--- src/rtl/modexp_arbiter.sv ---
// modexp_arbiter: round-robin sharing of one mod_exp engine with reset/start sequencing and watchdog
module modexp_arbiter #(
  parameter int LEN     = 64,
  parameter int NREQ    = 3,
  parameter int TIMEOUT = 4096
) (
  input  logic                clk,
  input  logic                rst,
  input  logic [NREQ-1:0]     req_valid_i,
  output logic [NREQ-1:0]     req_ready_o,
  input  logic [NREQ*LEN-1:0] req_base_i,
  input  logic [NREQ*LEN-1:0] req_exp_i,
  input  logic [NREQ*LEN-1:0] req_mod_i,
  output logic [NREQ-1:0]     rsp_valid_o,
  output logic [LEN-1:0]      rsp_data_o,
  output logic                rsp_err_o,
  output logic                busy_o,
  output logic                eng_rst_o,
  output logic                eng_start_o,
  output logic [LEN-1:0]      eng_base_o,
  output logic [LEN-1:0]      eng_exp_o,
  output logic [LEN-1:0]      eng_mod_o,
  input  logic [LEN-1:0]      eng_out_i,
  input  logic                eng_done_i
);
  localparam int IW = NREQ > 1 ? $clog2(NREQ) : 1;
  localparam int CW = $clog2(TIMEOUT + 1);
  typedef enum logic [1:0] {IDLE, LOAD, RUN, RESP} state_t;
  state_t          state_q, state_d;
  logic [IW-1:0]   owner_q, owner_d, last_q, last_d, sel;
  logic [CW-1:0]   cnt_q, cnt_d;
  logic [LEN-1:0]  base_q, base_d, exp_q, exp_d, mod_q, mod_d, data_q, data_d;
  logic            err_q, err_d, found;
  // round-robin pick: first valid requester after the last one served, wrapping
  always_comb begin
    sel   = '0;
    found = 1'b0;
    for (int k = 1; k <= NREQ; k++) begin
      if (!found && state_q == IDLE && req_valid_i[(int'(last_q) + k) % NREQ]) begin
        sel   = IW'((int'(last_q) + k) % NREQ);
        found = 1'b1;
      end
    end
    req_ready_o = found ? NREQ'(1) << sel : '0;
  end
  // next-state and datapath updates; a zero modulus skips the engine entirely
  always_comb begin
    state_d = state_q;
    owner_d = owner_q;
    last_d  = last_q;
    cnt_d   = cnt_q;
    base_d  = base_q;
    exp_d   = exp_q;
    mod_d   = mod_q;
    data_d  = data_q;
    err_d   = err_q;
    unique case (state_q)
      IDLE: if (found) begin
        owner_d = sel;
        base_d  = req_base_i[int'(sel)*LEN +: LEN];
        exp_d   = req_exp_i[int'(sel)*LEN +: LEN];
        mod_d   = req_mod_i[int'(sel)*LEN +: LEN];
        err_d   = |mod_d ? err_q : 1'b1;
        state_d = |mod_d ? LOAD : RESP;
      end
      LOAD: begin
        cnt_d   = '0;
        state_d = RUN;
      end
      RUN: begin
        cnt_d = cnt_q + 1'b1;
        if (eng_done_i) begin
          data_d  = eng_out_i;
          err_d   = 1'b0;
          state_d = RESP;
        end else if (cnt_d == CW'(TIMEOUT)) begin
          data_d  = '0;
          err_d   = 1'b1;
          state_d = RESP;
        end
      end
      RESP: begin
        last_d  = owner_q;
        state_d = IDLE;
      end
    endcase
  end
  // state registers, asynchronously cleared so the engine is held in reset at once
  always_ff @(posedge clk or posedge rst) begin
    if (rst) begin
      state_q <= IDLE;
      owner_q <= '0;
      last_q  <= IW'(NREQ - 1);
      cnt_q   <= '0;
      base_q  <= '0;
      exp_q   <= '0;
      mod_q   <= '0;
      data_q  <= '0;
      err_q   <= 1'b0;
    end else begin
      state_q <= state_d;
      owner_q <= owner_d;
      last_q  <= last_d;
      cnt_q   <= cnt_d;
      base_q  <= base_d;
      exp_q   <= exp_d;
      mod_q   <= mod_d;
      data_q  <= data_d;
      err_q   <= err_d;
    end
  end
  assign rsp_valid_o = state_q == RESP ? NREQ'(1) << owner_q : '0;
  assign rsp_data_o  = data_q;
  assign rsp_err_o   = err_q;
  assign busy_o      = state_q != IDLE;
  assign eng_rst_o   = state_q != RUN;
  assign eng_start_o = state_q == RUN;
  assign eng_base_o  = base_q;
  assign eng_exp_o   = exp_q;
  assign eng_mod_o   = mod_q;
endmodule

--- config.mk ---
export PLATFORM = ihp-sg13g2
export DESIGN_NAME = modexp_arbiter
export DESIGN_NICKNAME = d
export VERILOG_FILES = /design/src/rtl/modexp_arbiter.sv
export SDC_FILE = /design/constraint.sdc
export NUM_CORES = 1
export LEC_CHECK = 0
export CELL_PAD_IN_SITES_DETAIL_PLACEMENT = 2
export CELL_PAD_IN_SITES_GLOBAL_PLACEMENT = 2
export CORE_AREA = 24 24 355 358
export CTS_CLUSTER_DIAMETER = 200
export DETAILED_ROUTE_END_ITERATION = 8
export DIE_AREA = 0 0 379 382
export DONT_BUFFER_PORTS = 1
export PLACE_DENSITY = 0.66
export SLEW_MARGIN = 20
export SYNTH_ARGS = -nofsm -noshare
export SYNTH_HDL_FRONTEND = slang
export SYNTH_SLANG_ARGS = --single-unit
--- constraint.sdc ---
create_clock -name clk -period 7.55 [get_ports clk]
set_clock_uncertainty 0.2 [all_clocks]
set_input_delay 1.1325 -clock clk [delete_from_list [all_inputs] [get_ports clk]]
set_output_delay 1.1325 -clock clk [all_outputs]
set_load 0.005 [all_outputs]
# Yosys cells after proc, flatten, opt, wreduce, memory -nomap -nowiden
# Cells that the tools add are included.
[op_classes] shift=5 reduce_logical=17 order_cmp=3 n_eq_ne=8 muxes=30 addsub=4 n_div=3
[op_table] cell="192-bit by 9-bit indexed part select with 64-bit output" n=3
[op_table] cell="64-bit 2-to-1 mux" n=2
[op_table] cell="32-bit by 4-bit < comparator with 1-bit output, second input constant" n=3
[op_table] cell="32-bit by 3-bit modulo with 32-bit output, second input constant" n=3
[op_table] cell="64-bit OR reduction" n=1
[op_table] cell="13-bit case mux with 2 select lines" n=1
[op_table] cell="2-bit 2-to-1 mux" n=7
[op_table] cell="13-bit by 1-bit adder with 13-bit output, second input constant" n=1
[op_table] cell="13-bit == test, second input constant" n=1
[op_table] cell="1-bit 2-to-1 mux" n=13
[op_table] cell="2-bit case mux with 4 select lines" n=1
[op_table] cell="2-bit nonzero test" n=4
[op_table] cell="2-bit by 2-bit adder with 3-bit output, second input constant" n=2
[op_table] cell="1-bit binary-select mux with 2-bit select" n=3
[op_table] cell="3-bit 2-to-1 mux" n=2
[op_table] cell="2-bit != test, second input constant" n=3
[op_table] cell="2-bit AND reduction" n=3
[op_table] cell="1-bit by 2-bit left shift with 3-bit output, first input constant" n=2
[op_table] cell="1-bit logical AND" n=5
[op_table] cell="2-bit == test, second input constant" n=2
[op_table] cell="4-bit AND reduction" n=1
[op_table] cell="2-bit by 1-bit adder with 3-bit output, second input constant" n=1
[op_table] cell="3-bit by 1-bit != test with 1-bit output, second input constant" n=1
[op_table] cell="2-bit by 1-bit == test with 1-bit output, second input constant" n=1
[op_table] cell="3 further kinds" n=4
[totals] inputBits=646 wordCells=79 output_inout_bits=266 register_bits=276

# Depth between registers and ports, before layout
# Gate-level depths: netlist of run 1.
[logic_depth] ltp_word=20 mapped_depth=14 ltp_nobuf=10

# Least setup slack after synthesis of run 1
# Ideal clock, no wire load.
[synth_timing] path_type="input -> output" from="input port req_valid_i[0]" to="output port req_ready_o[0]" stages=9 path_buffers=4 t_required_ns=6.218 arrival_time_ns=2.037 path_slack_ns=4.181 cell_sequence="o21ai_1 -> mux2_1 -> buf_1 -> nand2_2 -> buf_8 -> nand2_1 -> buf_1 -> buf_1 -> nor2_1"
[synth_via] elab_chain_len=15 elab_cells_between_ends=24 cone_classes="shift: 1; mux: 16; reduce/logical: 7"
[synth_lines] item="start: declaration" line_no="9" rtl="input logic [NREQ-1:0] req_valid_i,"
[synth_lines] item="1-bit binary-select mux with 2-bit select" line_no="39" rtl="if (!found && state_q == IDLE && req_valid_i[(int'(last_q) + k) % NREQ]) begin"
[synth_lines] item="1-bit 2-to-1 mux (not written as such) (2 in series)" line_no="39"
[synth_lines] item="1-bit logical AND" line_no="39"
[synth_lines] item="1-bit 2-to-1 mux" line_no="39"
[synth_lines] item="1-bit zero test" line_no="39"
[synth_lines] item="1-bit logical AND (2 in series)" line_no="39"
[synth_lines] item="1-bit 2-to-1 mux" line_no="39"
[synth_lines] item="1-bit zero test" line_no="39"
[synth_lines] item="1-bit logical AND (2 in series)" line_no="39"
[synth_lines] item="2-bit 2-to-1 mux" line_no="39"
[synth_lines] item="1-bit by 2-bit left shift with 3-bit output" line_no="44" rtl="req_ready_o = found ? NREQ'(1) << sel : '0;"
[synth_lines] item="3-bit 2-to-1 mux (*)" line_no="44"
[synth_lines] item="end: declaration" line_no="10" rtl="output logic [NREQ-1:0] req_ready_o,"
# Mark *: on every way between the ends. The rest lies on a longest branch, timed or not. The select of a mux whose other input is x is not followed.

# Worst setup path after layout of run 1
[layout_timing] from="input port req_valid_i[0]" to="register base_q[7], in the netlist eng_base_o[7]"
[layout_via] elab_chain_len=14 elab_cells_between_ends=24 cone_classes="shift: 1; mux: 15; reduce/logical: 8"
[layout_lines] item="1-bit binary-select mux with 2-bit select" line_no="39"
[layout_lines] item="1-bit 2-to-1 mux (not written as such) (2 in series)" line_no="39"
[layout_lines] item="1-bit logical AND" line_no="39"
[layout_lines] item="1-bit 2-to-1 mux" line_no="39"
[layout_lines] item="1-bit zero test" line_no="39"
[layout_lines] item="1-bit logical AND (2 in series)" line_no="39"
[layout_lines] item="1-bit 2-to-1 mux" line_no="39"
[layout_lines] item="1-bit zero test" line_no="39"
[layout_lines] item="1-bit logical AND (2 in series)" line_no="39"
[layout_lines] item="2-bit 2-to-1 mux or 1-bit 2-to-1 mux (tied branches)" line_no="39"
[layout_lines] item="192-bit by 9-bit indexed part select with 64-bit output or 2-bit AND reduction (tied branches)"
[layout_lines] item="end signal: assignment" line_no="105" rtl="base_q <= base_d;"
[layout_lines] item="end: declaration" line_no="32" rtl="logic [LEN-1:0] base_q, base_d, exp_q, exp_d, mod_q, mod_d, data_q, data_d;"
# Several ways; a longest one is shown, not always the timed one. The select of a mux whose other input is x is not followed.
# A chain may end at the register's enable or synchronous reset.

==> impl_metrics.env, run 1 <==
export IMPL_synth_area_leaders="dfrbpq_1 (50%), mux2_1 (11%), nor2_1 (11%)"
export IMPL_nFillCells=7574
export IMPL_final_nets=2400
export IMPL_ys_seq_area_share_pct=49.8
export IMPL_vias_per_cell=7.59
export IMPL_fin_cells=1758
export IMPL_yosysTopAreaCell="dfrbpq_1"
export IMPL_wl_metal2_um=55200
export IMPL_syn2layout_area_growth_pct=10.2
export IMPL_cts_htree_levels=3
export IMPL_dpl_hpwl_um=93200
export IMPL_finalHoldViolations=0
export IMPL_drt_wl_total_um=106000
export IMPL_gp_congestion=0.693
export IMPL_grt_max_degree=11
export IMPL_layout_commonest_cell="nor2_1"
export IMPL_crit_arrival_ns=4.04
export IMPL_cts_tree="done"
export IMPL_wl_metal4_um=2630
export IMPL_num_io_pins=912
export IMPL_required_ns=7.51
export IMPL_rsz0062_at_grt="false"
export IMPL_cts_root_buf="buf_16"
export IMPL_synthCells=1619
export IMPL_peakVddDrop_v=0.00182
export IMPL_grtUsageTotal_pct=9.15
export IMPL_slew_headroom_pct=78.5
export IMPL_antenna_found_initial=0
export IMPL_yosysWarningCount=1
export IMPL_post_cts_resized=0
export IMPL_post_drt_wl_per_cell_um=60.1
export IMPL_avgSynthCellArea_um2=16.8
export IMPL_ys_seq_elements=276
export IMPL_postCtsSetupBuffers=0
export IMPL_io_buffers=0
export IMPL_period_share_pct=54.1
export IMPL_slew_viol_final=0
export IMPL_clock_fmax_mhz=245
export IMPL_postRouteAntennaNets=0
export IMPL_core_area_um2=109000
export IMPL_dieArea_um2=145000
export IMPL_clockBufferDepth=3
export IMPL_cap_viol_max_count=0
export IMPL_power_density_nw_per_um2=211
export IMPL_min_path_type="reg2reg"
export IMPL_path_clk_slew_ns=0.03
export IMPL_drc=0
export IMPL_tap_cell_count=0
export IMPL_netlist_area_um2=27200
export IMPL_fin_crit_ns=4.08
export IMPL_synth_nets=2265
export IMPL_die_h_um=382
export IMPL_grt_overflow_total=0
export IMPL_status="completed"
export IMPL_start_util_pct=25.0
export IMPL_layout_common_cells="nor2_1 (408), dfrbpq_1 (276), buf_1 (217)"
export IMPL_cts_buffers=44
export IMPL_die_w_um=379
export IMPL_metal3_length_um=47900
export IMPL_drive_gt1_share_pct=3.24
export IMPL_crit_type="in2reg"
export IMPL_crit_fanout=8
export IMPL_grt_pass1_wl_um=142000
export IMPL_diodes=0
export IMPL_holdBufCountCts=0
export IMPL_total_power_uw=6320
export IMPL_dp_cells=1708
export IMPL_via_count=13400
export IMPL_setup_viol=0
export IMPL_worst_pin_slew_ns=0.539
export IMPL_synth_cell_type_count=32
export IMPL_synth_top_area_share_pct=49.8
export IMPL_clock_sinks=276
export IMPL_drv_fanout=0
export IMPL_first_pass_iters=5
export IMPL_final_area_um2=29900
export IMPL_cp_start_kind="input port"
export IMPL_drt_iter0_drc=919
export IMPL_p_leak_uw=5.04
export IMPL_place_area_um2=27700
export IMPL_clk_latency_ns=0.28
export IMPL_fin_tns_setup_ns=0
export IMPL_rows=87
export IMPL_grt_pass1_vias=14100
export IMPL_cp_end_kind="flop"
through the flow:
stage | setup WS [ns] | hold slack [ns] | utilization, %
global route | 3.25 | 0.122 | 27.5
detailed placement | 3.18 | 0.0913 | 25.5
global placement | 3.35 | 0.0851 | 25.5
floorplan | 1.35 | 0.0700 | -
CTS | 3.51 | 0.100 | 27.5
finish | 3.47 | 0.0992 | 27.5
kinds of logic (layout without fill, tap and decap cells):
logic type / Yosys count / count (layout) / share of synthesized area, %
compound gates: 285 / 285 / 12.3
xor+xnor: 1 / 1 / 0.0535
buf+inv: 215 / 354 / 5.60
flops: 276 / 276 / 49.8
mux: 165 / 165 / 11.0
simple gates: 677 / 677 / 21.2
metal layers:
metal   vias up  part of all wire (%)  GRT usage [%]
Metal2     6809                    52           22.4
Metal4        6                   2.5          0.218
Metal1     6230                     -              -
Metal3      307                    45           14.7
Metal5        -                 0.059              0
registers in the layout (all words and copies together) (netlist names):
name	count
rsp_err_o	1
eng_mod_o	64
rsp_data_o	64
owner_q	2
cnt_q	13
eng_base_o	64
eng_exp_o	64
state_q	2
last_q	2
report_power, final:
part	switching, µW	internal (µW)
Clock	465	944
Sequential	479	2960
Combinational	792	678
Total	1740	4580
synthesized netlist by cell type:
cell type and instances:
nor2b_1 3, a22oi_1 82, nand2b_1 4, buf_8 4, mux2_1 165, dfrbpq_1 276
nand3b_1 4, nand2_2 1, inv_2 2, a21o_1 145, and3_1 9, and4_1 3
or3_1 1, or4_1 5, buf_1 103, nor3_1 21, o21ai_1 31, a221oi_1 14
and2_1 9, inv_1 84, nand3_1 17, buf_2 20, a21oi_1 13, nand2_1 21
nor2_2 3, nand4_1 8, inv_4 1, nor2_1 408, buf_4 1, xnor2_1 1
nor4_1 158, or2_1 2
final timing paths:
path / start / endpoint / slack [ns] / cells past startpoint
worst max-delay path: req_valid_i[0] / eng_base_o[7] / 3.47 / 16
worst min-delay path: cnt_q[12] / cnt_q[12] / 0.1 / 1
worst max register to register: last_q[1] / eng_base_o[7] / 4.08 / 16
worst min register to register: cnt_q[12] / cnt_q[12] / 0.1 / 1
max in group asynchronous: rst / eng_exp_o[50] / 4.54 / 7
min in group asynchronous: rst / eng_base_o[19] / 0.98 / 1
final cells by class:
class	count	area (µm²)	area share [%]
Clock buffer	49	2220	7.43
Timing Repair Buffer	217	1570	5.26
Sequential cell	276	13500	45.2
Multi-Input combinational cell	1128	12100	40.5
Inverter	87	483	1.61
Clock inverter	1	10.9	0.0364
worst max-delay path, stage by stage:
cell      delay [ns]
nand2b_1        0.06
mux2_1          0.21
nand2_2         0.08
buf_1           0.21
buf_1           0.26
buf_1           0.21
buf_1           0.25
buf_1           0.21
buf_1           0.23
buf_1           0.21
buf_1           0.20
buf_1           0.19
buf_1           0.20
nor2_1          0.06
nor4_1          0.19
a21o_1          0.12
Power figures use the tool's default switching activity.
==> inputs of run 2 (changes only) <==
- PLACE_DENSITY: 0.66 -> 0.68
- clock period: 7.55 -> 3.4 ns (I/O delays scaled with it)
==> run 2 against run 1 <==
Compared with the run above: total power rose by 120%; first-iteration DRC count is 11% lower; utilization increased by 0.22 points; critical endpoint is now req_ready_o[0]; largest power group unchanged.
==> impl_metrics.env, run 2 (same netlist as run 1, synthesis figures left out) <==
export IMPL_grt_pass1_wl_um=145000
export IMPL_io_buffers=0
export IMPL_tap_cell_count=0
export IMPL_die_h_um=382
export IMPL_post_drt_wl_per_cell_um=61.0
export IMPL_pwr_share_seq_pct=54.3
export IMPL_slew_viol_final=0
export IMPL_path_clk_slew_ns=0.02
export IMPL_drive_gt1_share_pct=4.28
export IMPL_pwr_share_clk_pct=22.1
export IMPL_nFillCells=7548
export IMPL_net_switching_power_uw=3940
export IMPL_fin_tns_setup_ns=0
export IMPL_peakVddDrop_v=0.00498
export IMPL_grt_max_degree=11
export IMPL_p_int_uw=10200
export IMPL_crit_type="reg2out"
export IMPL_clock_sinks=276
export IMPL_dpl_hpwl_um=95600
export IMPL_fin_cells=1777
export IMPL_worst_pin_slew_ns=0.537
export IMPL_fin_util_pct=27.7
export IMPL_layout_common_cells="nor2_1 (408), dfrbpq_1 (276), buf_1 (218)"
export IMPL_slew_headroom_pct=78.6
export IMPL_r2r_cells=11
export IMPL_postRouteAntennaNets=0
export IMPL_rows=87
export IMPL_grtUsageTotal_pct=9.36
export IMPL_cts_htree_levels=3
export IMPL_cp_start_kind="flop"
export IMPL_postCtsSetupBuffers=0
export IMPL_min_to="cnt_q[12]"
export IMPL_status="completed"
export IMPL_vias_per_cell=7.60
export IMPL_required_ns=2.69
export IMPL_final_nets=2419
export IMPL_gp_congestion=0.699
export IMPL_dieArea_um2=145000
export IMPL_regToRegSetupSlack_ns=0.84
export IMPL_layout_commonest_cell="nor2_1"
export IMPL_crit_arrival_ns=1.89
export IMPL_clock_fmax_mhz=384
export IMPL_cp_startpoint="last_q[1]"
export IMPL_die_w_um=379
export IMPL_hp_start="cnt_q[12]"
export IMPL_syn2layout_area_growth_pct=11.1
export IMPL_post_cts_resized=0
export IMPL_p_leak_uw=5.03
export IMPL_core_area_um2=109000
export IMPL_drc=0
export IMPL_num_io_pins=912
export IMPL_power_frac_comb_pct=23.6
export IMPL_cp_end_kind="output pin"
export IMPL_clockBufferDepth=3
export IMPL_r2r_start="last_q[1]"
export IMPL_first_pass_iters=5
export IMPL_cap_viol_max_count=0
export IMPL_drv_fanout=0
export IMPL_drt_wl_total_um=108000
export IMPL_cts_root_buf="buf_16"
export IMPL_holdPathStages=1
export IMPL_switching_share_pct=27.8
export IMPL_fin_crit_ns=2.60
export IMPL_diodes=0
export IMPL_cts_tree="done"
export IMPL_min_path_type="reg2reg"
export IMPL_crit_fanout=8
export IMPL_start_util_pct=25.0
export IMPL_reg2reg_to="rsp_err_o"
export IMPL_grt_pass1_vias=14300
export IMPL_dp_cells=1727
export IMPL_setup_viol=0
export IMPL_holdBufCountCts=0
export IMPL_via_count=13500
export IMPL_antenna_found_initial=0
export IMPL_clk_latency_ns=0.28
export IMPL_power_density_nw_per_um2=470
export IMPL_grt_overflow_total=0
export IMPL_period_share_pct=76.5
export IMPL_finalHoldViolations=0
export IMPL_cts_buffers=44
export IMPL_drt_iter0_drc=818
export IMPL_rsz0062_at_grt="false"
[run 2: changes by cell type in the layout (fill, tap and decap cells not counted)]
cell / change
buf_8: +4
buf_2: +13
inv_2: +1
buf_4: +1
buf_1: +1
inv_1: -1
[run 2: area by class of cell]
type | count | area, µm² | share of cell area, %
Clock buffer | 49 | 2220 | 7.37
Multi-Input combinational cell | 1128 | 12100 | 40.2
Sequential cell | 276 | 13500 | 44.8
Timing Repair Buffer | 236 | 1810 | 6.00
Inverter | 87 | 484 | 1.61
Clock inverter | 1 | 10.9 | 0.0361
[run 2: worst max-delay path by stage]
| stage | depth (start not counted) | slack, ns | to |
|---|---|---|---|
| CTS | 7 | 0.62 | req_ready_o[0] |
| finish | 7 | 0.80 | req_ready_o[0] |
| global placement | 11 | 0.69 | rsp_err_o |
| detailed placement | 11 | 0.59 | rsp_err_o |
| global route | 7 | 0.51 | req_ready_o[0] |
| floorplan | 1 | 0.13 | cnt_q[0] |
[run 2: critical path, cell delays in order (launching register included)]
cell and delay (ns):
dfrbpq_1 0.21, nand2b_1 0.12, a21o_1 0.17, nand2_1 0.19
buf_1 0.18, nand2_1 0.38, buf_8 0.20, nor2_1 0.17
[run 2: stage by stage]
step | hold slack [ns] | power, µW | instance area, µm² | setup WS (ns)
2_1_floorplan | 0.0700 | 9510 | 27200 | 0.127
3_3_place_gp | 0.0821 | 11000 | 27900 | 0.688
3_5_place_dp | 0.0973 | 11100 | 27900 | 0.589
4_1_cts | 0.0485 | 14300 | 30200 | 0.619
5_1_grt | 0.0490 | 14900 | 30200 | 0.508
6_report | 0.101 | 14200 | 30200 | 0.798
[run 2: power groups by stage]
stage / clock [µW] / sequential, µW / combinational (µW)
floorplan: 0 / 7040 / 2470
global placement: 0 / 7770 / 3210
detailed placement: 0 / 7770 / 3360
CTS: 3170 / 7750 / 3370
global route: 3300 / 7850 / 3730
finish: 3130 / 7690 / 3350
[run 2: per-layer routing]
layer / routed length (µm) / GRT usage [%] / vias up
Metal3: 49000 / 15.2 / 340
Metal4: 3100 / 0.405 / 14
Metal2: 56000 / 22.4 / 6895
Metal5: 336 / 0.0965 / -
Metal1: - / - / 6255
==> inputs of run 3 (changes only) <==
- ABC_AREA: unset -> 1
- CORE_AREA: 24 24 355 358 -> 24 24 363 366
- DIE_AREA: 0 0 379 382 -> 0 0 387 390
- PLACE_DENSITY: 0.68 -> 0.69
- clock period: 3.4 -> 2.2 ns (I/O delays scaled with it)
==> run 3 against run 2 <==
Compared with the run above: the flow now finishes with violations (setup timing); routed wire length grew 28%; global-route usage grew 1.7 points; via count grew 29%; non-clock buffer count grew 481; flip-flop and latch count is the same; worst setup slack lost 1.0 ns; total power grew 120%; critical path type is now reg2reg; largest cell class unchanged; largest power group is now combinational logic.
==> impl_metrics.env, run 3 <==
export IMPL_worst_pin_slew_ns=0.332
export IMPL_switching_share_pct=34.5
export IMPL_rows=89
export IMPL_pwr_share_seq_pct=39.7
export IMPL_post_drt_wl_per_cell_um=53.6
export IMPL_place_ws_ns=-0.648
export IMPL_die_h_um=390
export IMPL_grtUsageTotal_pct=11.1
export IMPL_synth_most_common_cell="nand2_1"
export IMPL_p_leak_uw=4.92
export IMPL_antenna_found_initial=2
export IMPL_grt_pass1_wl_um=180000
export IMPL_layout_commonest_cell="dlygate4sd3_1"
export IMPL_peakVddDrop_v=0.0138
export IMPL_cp_start_kind="flop"
export IMPL_diodes=0
export IMPL_drc=0
export IMPL_cap_viol_max_count=0
export IMPL_layout_common_cells="dlygate4sd3_1 (289), dfrbpq_1 (274), nand2_1 (270), o21ai_1 (270), buf_1 (239)"
export IMPL_clock_sinks=276
export IMPL_power_density_nw_per_um2=753
export IMPL_crit_arrival_ns=2.41
export IMPL_core_area_um2=114000
export IMPL_synth_top_area_share_pct=47.4
export IMPL_clockBufferDepth=3
export IMPL_drive_gt1_share_pct=17.8
export IMPL_pwr_share_clk_pct=16.4
export IMPL_slew_headroom_pct=86.8
export IMPL_final_nets=3238
export IMPL_ys_seq_elements=276
export IMPL_ys_seq_area_share_pct=47.4
export IMPL_io_buffers=0
export IMPL_num_io_pins=912
export IMPL_syn2layout_area_growth_pct=42.5
export IMPL_avgSynthCellArea_um2=14.6
export IMPL_drt_wl_total_um=139000
export IMPL_tap_cell_count=0
export IMPL_via_count=17400
export IMPL_grt_pass1_vias=17700
export IMPL_period_share_pct=111
export IMPL_p_int_uw=20000
export IMPL_first_pass_iters=5
export IMPL_cts_htree_levels=3
export IMPL_crit_type="reg2reg"
export IMPL_violations="setup timing"
export IMPL_vias_per_cell=6.71
export IMPL_synthCells=1951
export IMPL_clk_latency_ns=0.29
export IMPL_dpl_hpwl_um=103000
export IMPL_grt_max_degree=9
export IMPL_ys_flop_type="dfrbpq_1"
export IMPL_min_path_type="in2reg"
export IMPL_dp_cells=2185
export IMPL_grt_overflow_total=0
export IMPL_finalWorstSetupSlack_ns=-0.245
export IMPL_fin_crit_ns=2.45
export IMPL_finalHoldViolations=0
export IMPL_slew_viol_final=0
export IMPL_cts_root_buf="buf_16"
export IMPL_netlist_area_um2=28500
export IMPL_synth_cell_type_count=28
export IMPL_drv_fanout=0
export IMPL_rsz0062_at_grt="true"
export IMPL_gp_congestion=0.658
export IMPL_start_util_pct=25.0
export IMPL_r2r_cells=23
export IMPL_die_w_um=387
export IMPL_synth_nets=2597
export IMPL_cts_buffers=44
export IMPL_synth_area_leaders="dfrbpq_1 (47%), o21ai_1 (8.6%), nand2_1 (7.3%)"
export IMPL_postRouteAntennaNets=0
export IMPL_drt_iter0_drc=1668
export IMPL_setup_viol=11
export IMPL_holdPathStages=2
export IMPL_synth_common_cells="nand2_1 (288), dfrbpq_1 (276), o21ai_1 (270), nand2b_1 (220), nor2_1 (192)"
export IMPL_power_frac_comb_pct=43.9
export IMPL_yosysWarningCount=1
export IMPL_fin_cells=2596
export IMPL_crit_fanout=8
export IMPL_path_clk_slew_ns=0.03
export IMPL_required_ns=2.16
export IMPL_status="complete, but fails checks"
export IMPL_yosysTopAreaCell="dfrbpq_1"
export IMPL_clock_fmax_mhz=409
export IMPL_cp_end_kind="flop"
export IMPL_dieArea_um2=151000
export IMPL_cts_tree="done"
export IMPL_net_switching_power_uw=10500
==> run 3: changes by cell type after synthesis, moves of 59 or more <==
cell      change
nor2_2       +59
nand2_1     +267
nand2b_1    +216
o21ai_1     +239
a21o_1      -144
a21oi_1      +85
inv_1       +102
nor2_1      -216
a22oi_1      -82
mux2_1      -102
nor4_1      -157
==> run 3: what timing repair did <==
action	4_1_cts	5_1_grt
resized for setup	118	285
endpoints found under the setup margin	146	194
hold buffers	285	4
endpoints found under the hold margin	190	4
setup buffers	24	57
cloned	0	0
pin swaps	35	112
==> run 3: cells by family (layout without fill, tap and decap cells) <==
| group | count (synthesis) | count (layout) | synth area share (%) |
|---|---|---|---|
| buf+inv | 313 | 958 | 9.02 |
| mux | 63 | 63 | 4.01 |
| flops | 276 | 276 | 47.4 |
| simple gates | 925 | 925 | 27.5 |
| compound gates | 374 | 374 | 12.0 |
==> run 3: per-stage QoR <==
step	TNS, ns	hold slack (ns)	power (µW)	cell area (µm²)	utilization [%]
6_report	-0.913	0.0599	30600	40600	35.6
5_1_grt	-8.35	0.00205	32000	40600	35.6
4_1_cts	-1.26	0.0000701	27500	37900	33.3
3_5_place_dp	-27.38	0.102	21400	30200	26.5
3_3_place_gp	-14.92	0.0905	21000	30200	26.5
2_1_floorplan	0	0.0754	17100	28500	-
==> run 3: layer usage <==
layer	wire length, µm	GRT usage [%]
Metal4	7540	0.629
Metal2	72400	27.4
Metal5	64	0
Metal3	59000	17.1
==> run 3: worst paths after layout <==
check	startpoint	end	slack (ns)
worst min-delay path	req_base_i[121]	eng_base_o[57]	0.06
worst max register to register	last_q[0]	rsp_err_o	-0.25
worst max-delay path	last_q[0]	rsp_err_o	-0.25
min in group asynchronous	rst	eng_base_o[2]	0.16
worst min register to register	cnt_q[5]	cnt_q[5]	0.11
max in group asynchronous	rst	rsp_data_o[17]	0.97
==> run 3: cell type report <==
type | count | area, µm²
fillers | 7587 | 73400
flip-flops and latches | 276 | 13500
multi-input cells | 1362 | 12800
repair buffers | 717 | 11000
clock buffers | 49 | 2220
inverters | 191 | 1070
clock inverters | 1 | 10.9
==> run 3: critical path, stage by stage (launching register included) <==
cell and delay, ns:
dfrbpq_2 0.21, nand2_2 0.13, nand3_1 0.12, nand2_2 0.11, nor2b_2 0.09, nand4_1 0.17
nand2_2 0.16, buf_8 0.13, buf_2 0.09, buf_8 0.08, nand2b_1 0.05, nand2_1 0.04
nor2_1 0.06, buf_2 0.10, nor2_2 0.06, nand2_2 0.06, nor2_2 0.06, nand2_2 0.06
nor2_2 0.07, nand2_2 0.08, nand2_2 0.06, nand2_2 0.05, nand2_2 0.04, nand2_2 0.05
==> run 3: power groups by stage <==
stage	Combinational [µW]	Clock, µW	Sequential [µW]
CTS	10400	4990	12100
floorplan	6110	0	11000
global route	14400	5220	12400
detailed placement	9250	0	12100
finish	13400	5010	12100
global placement	8850	0	12100
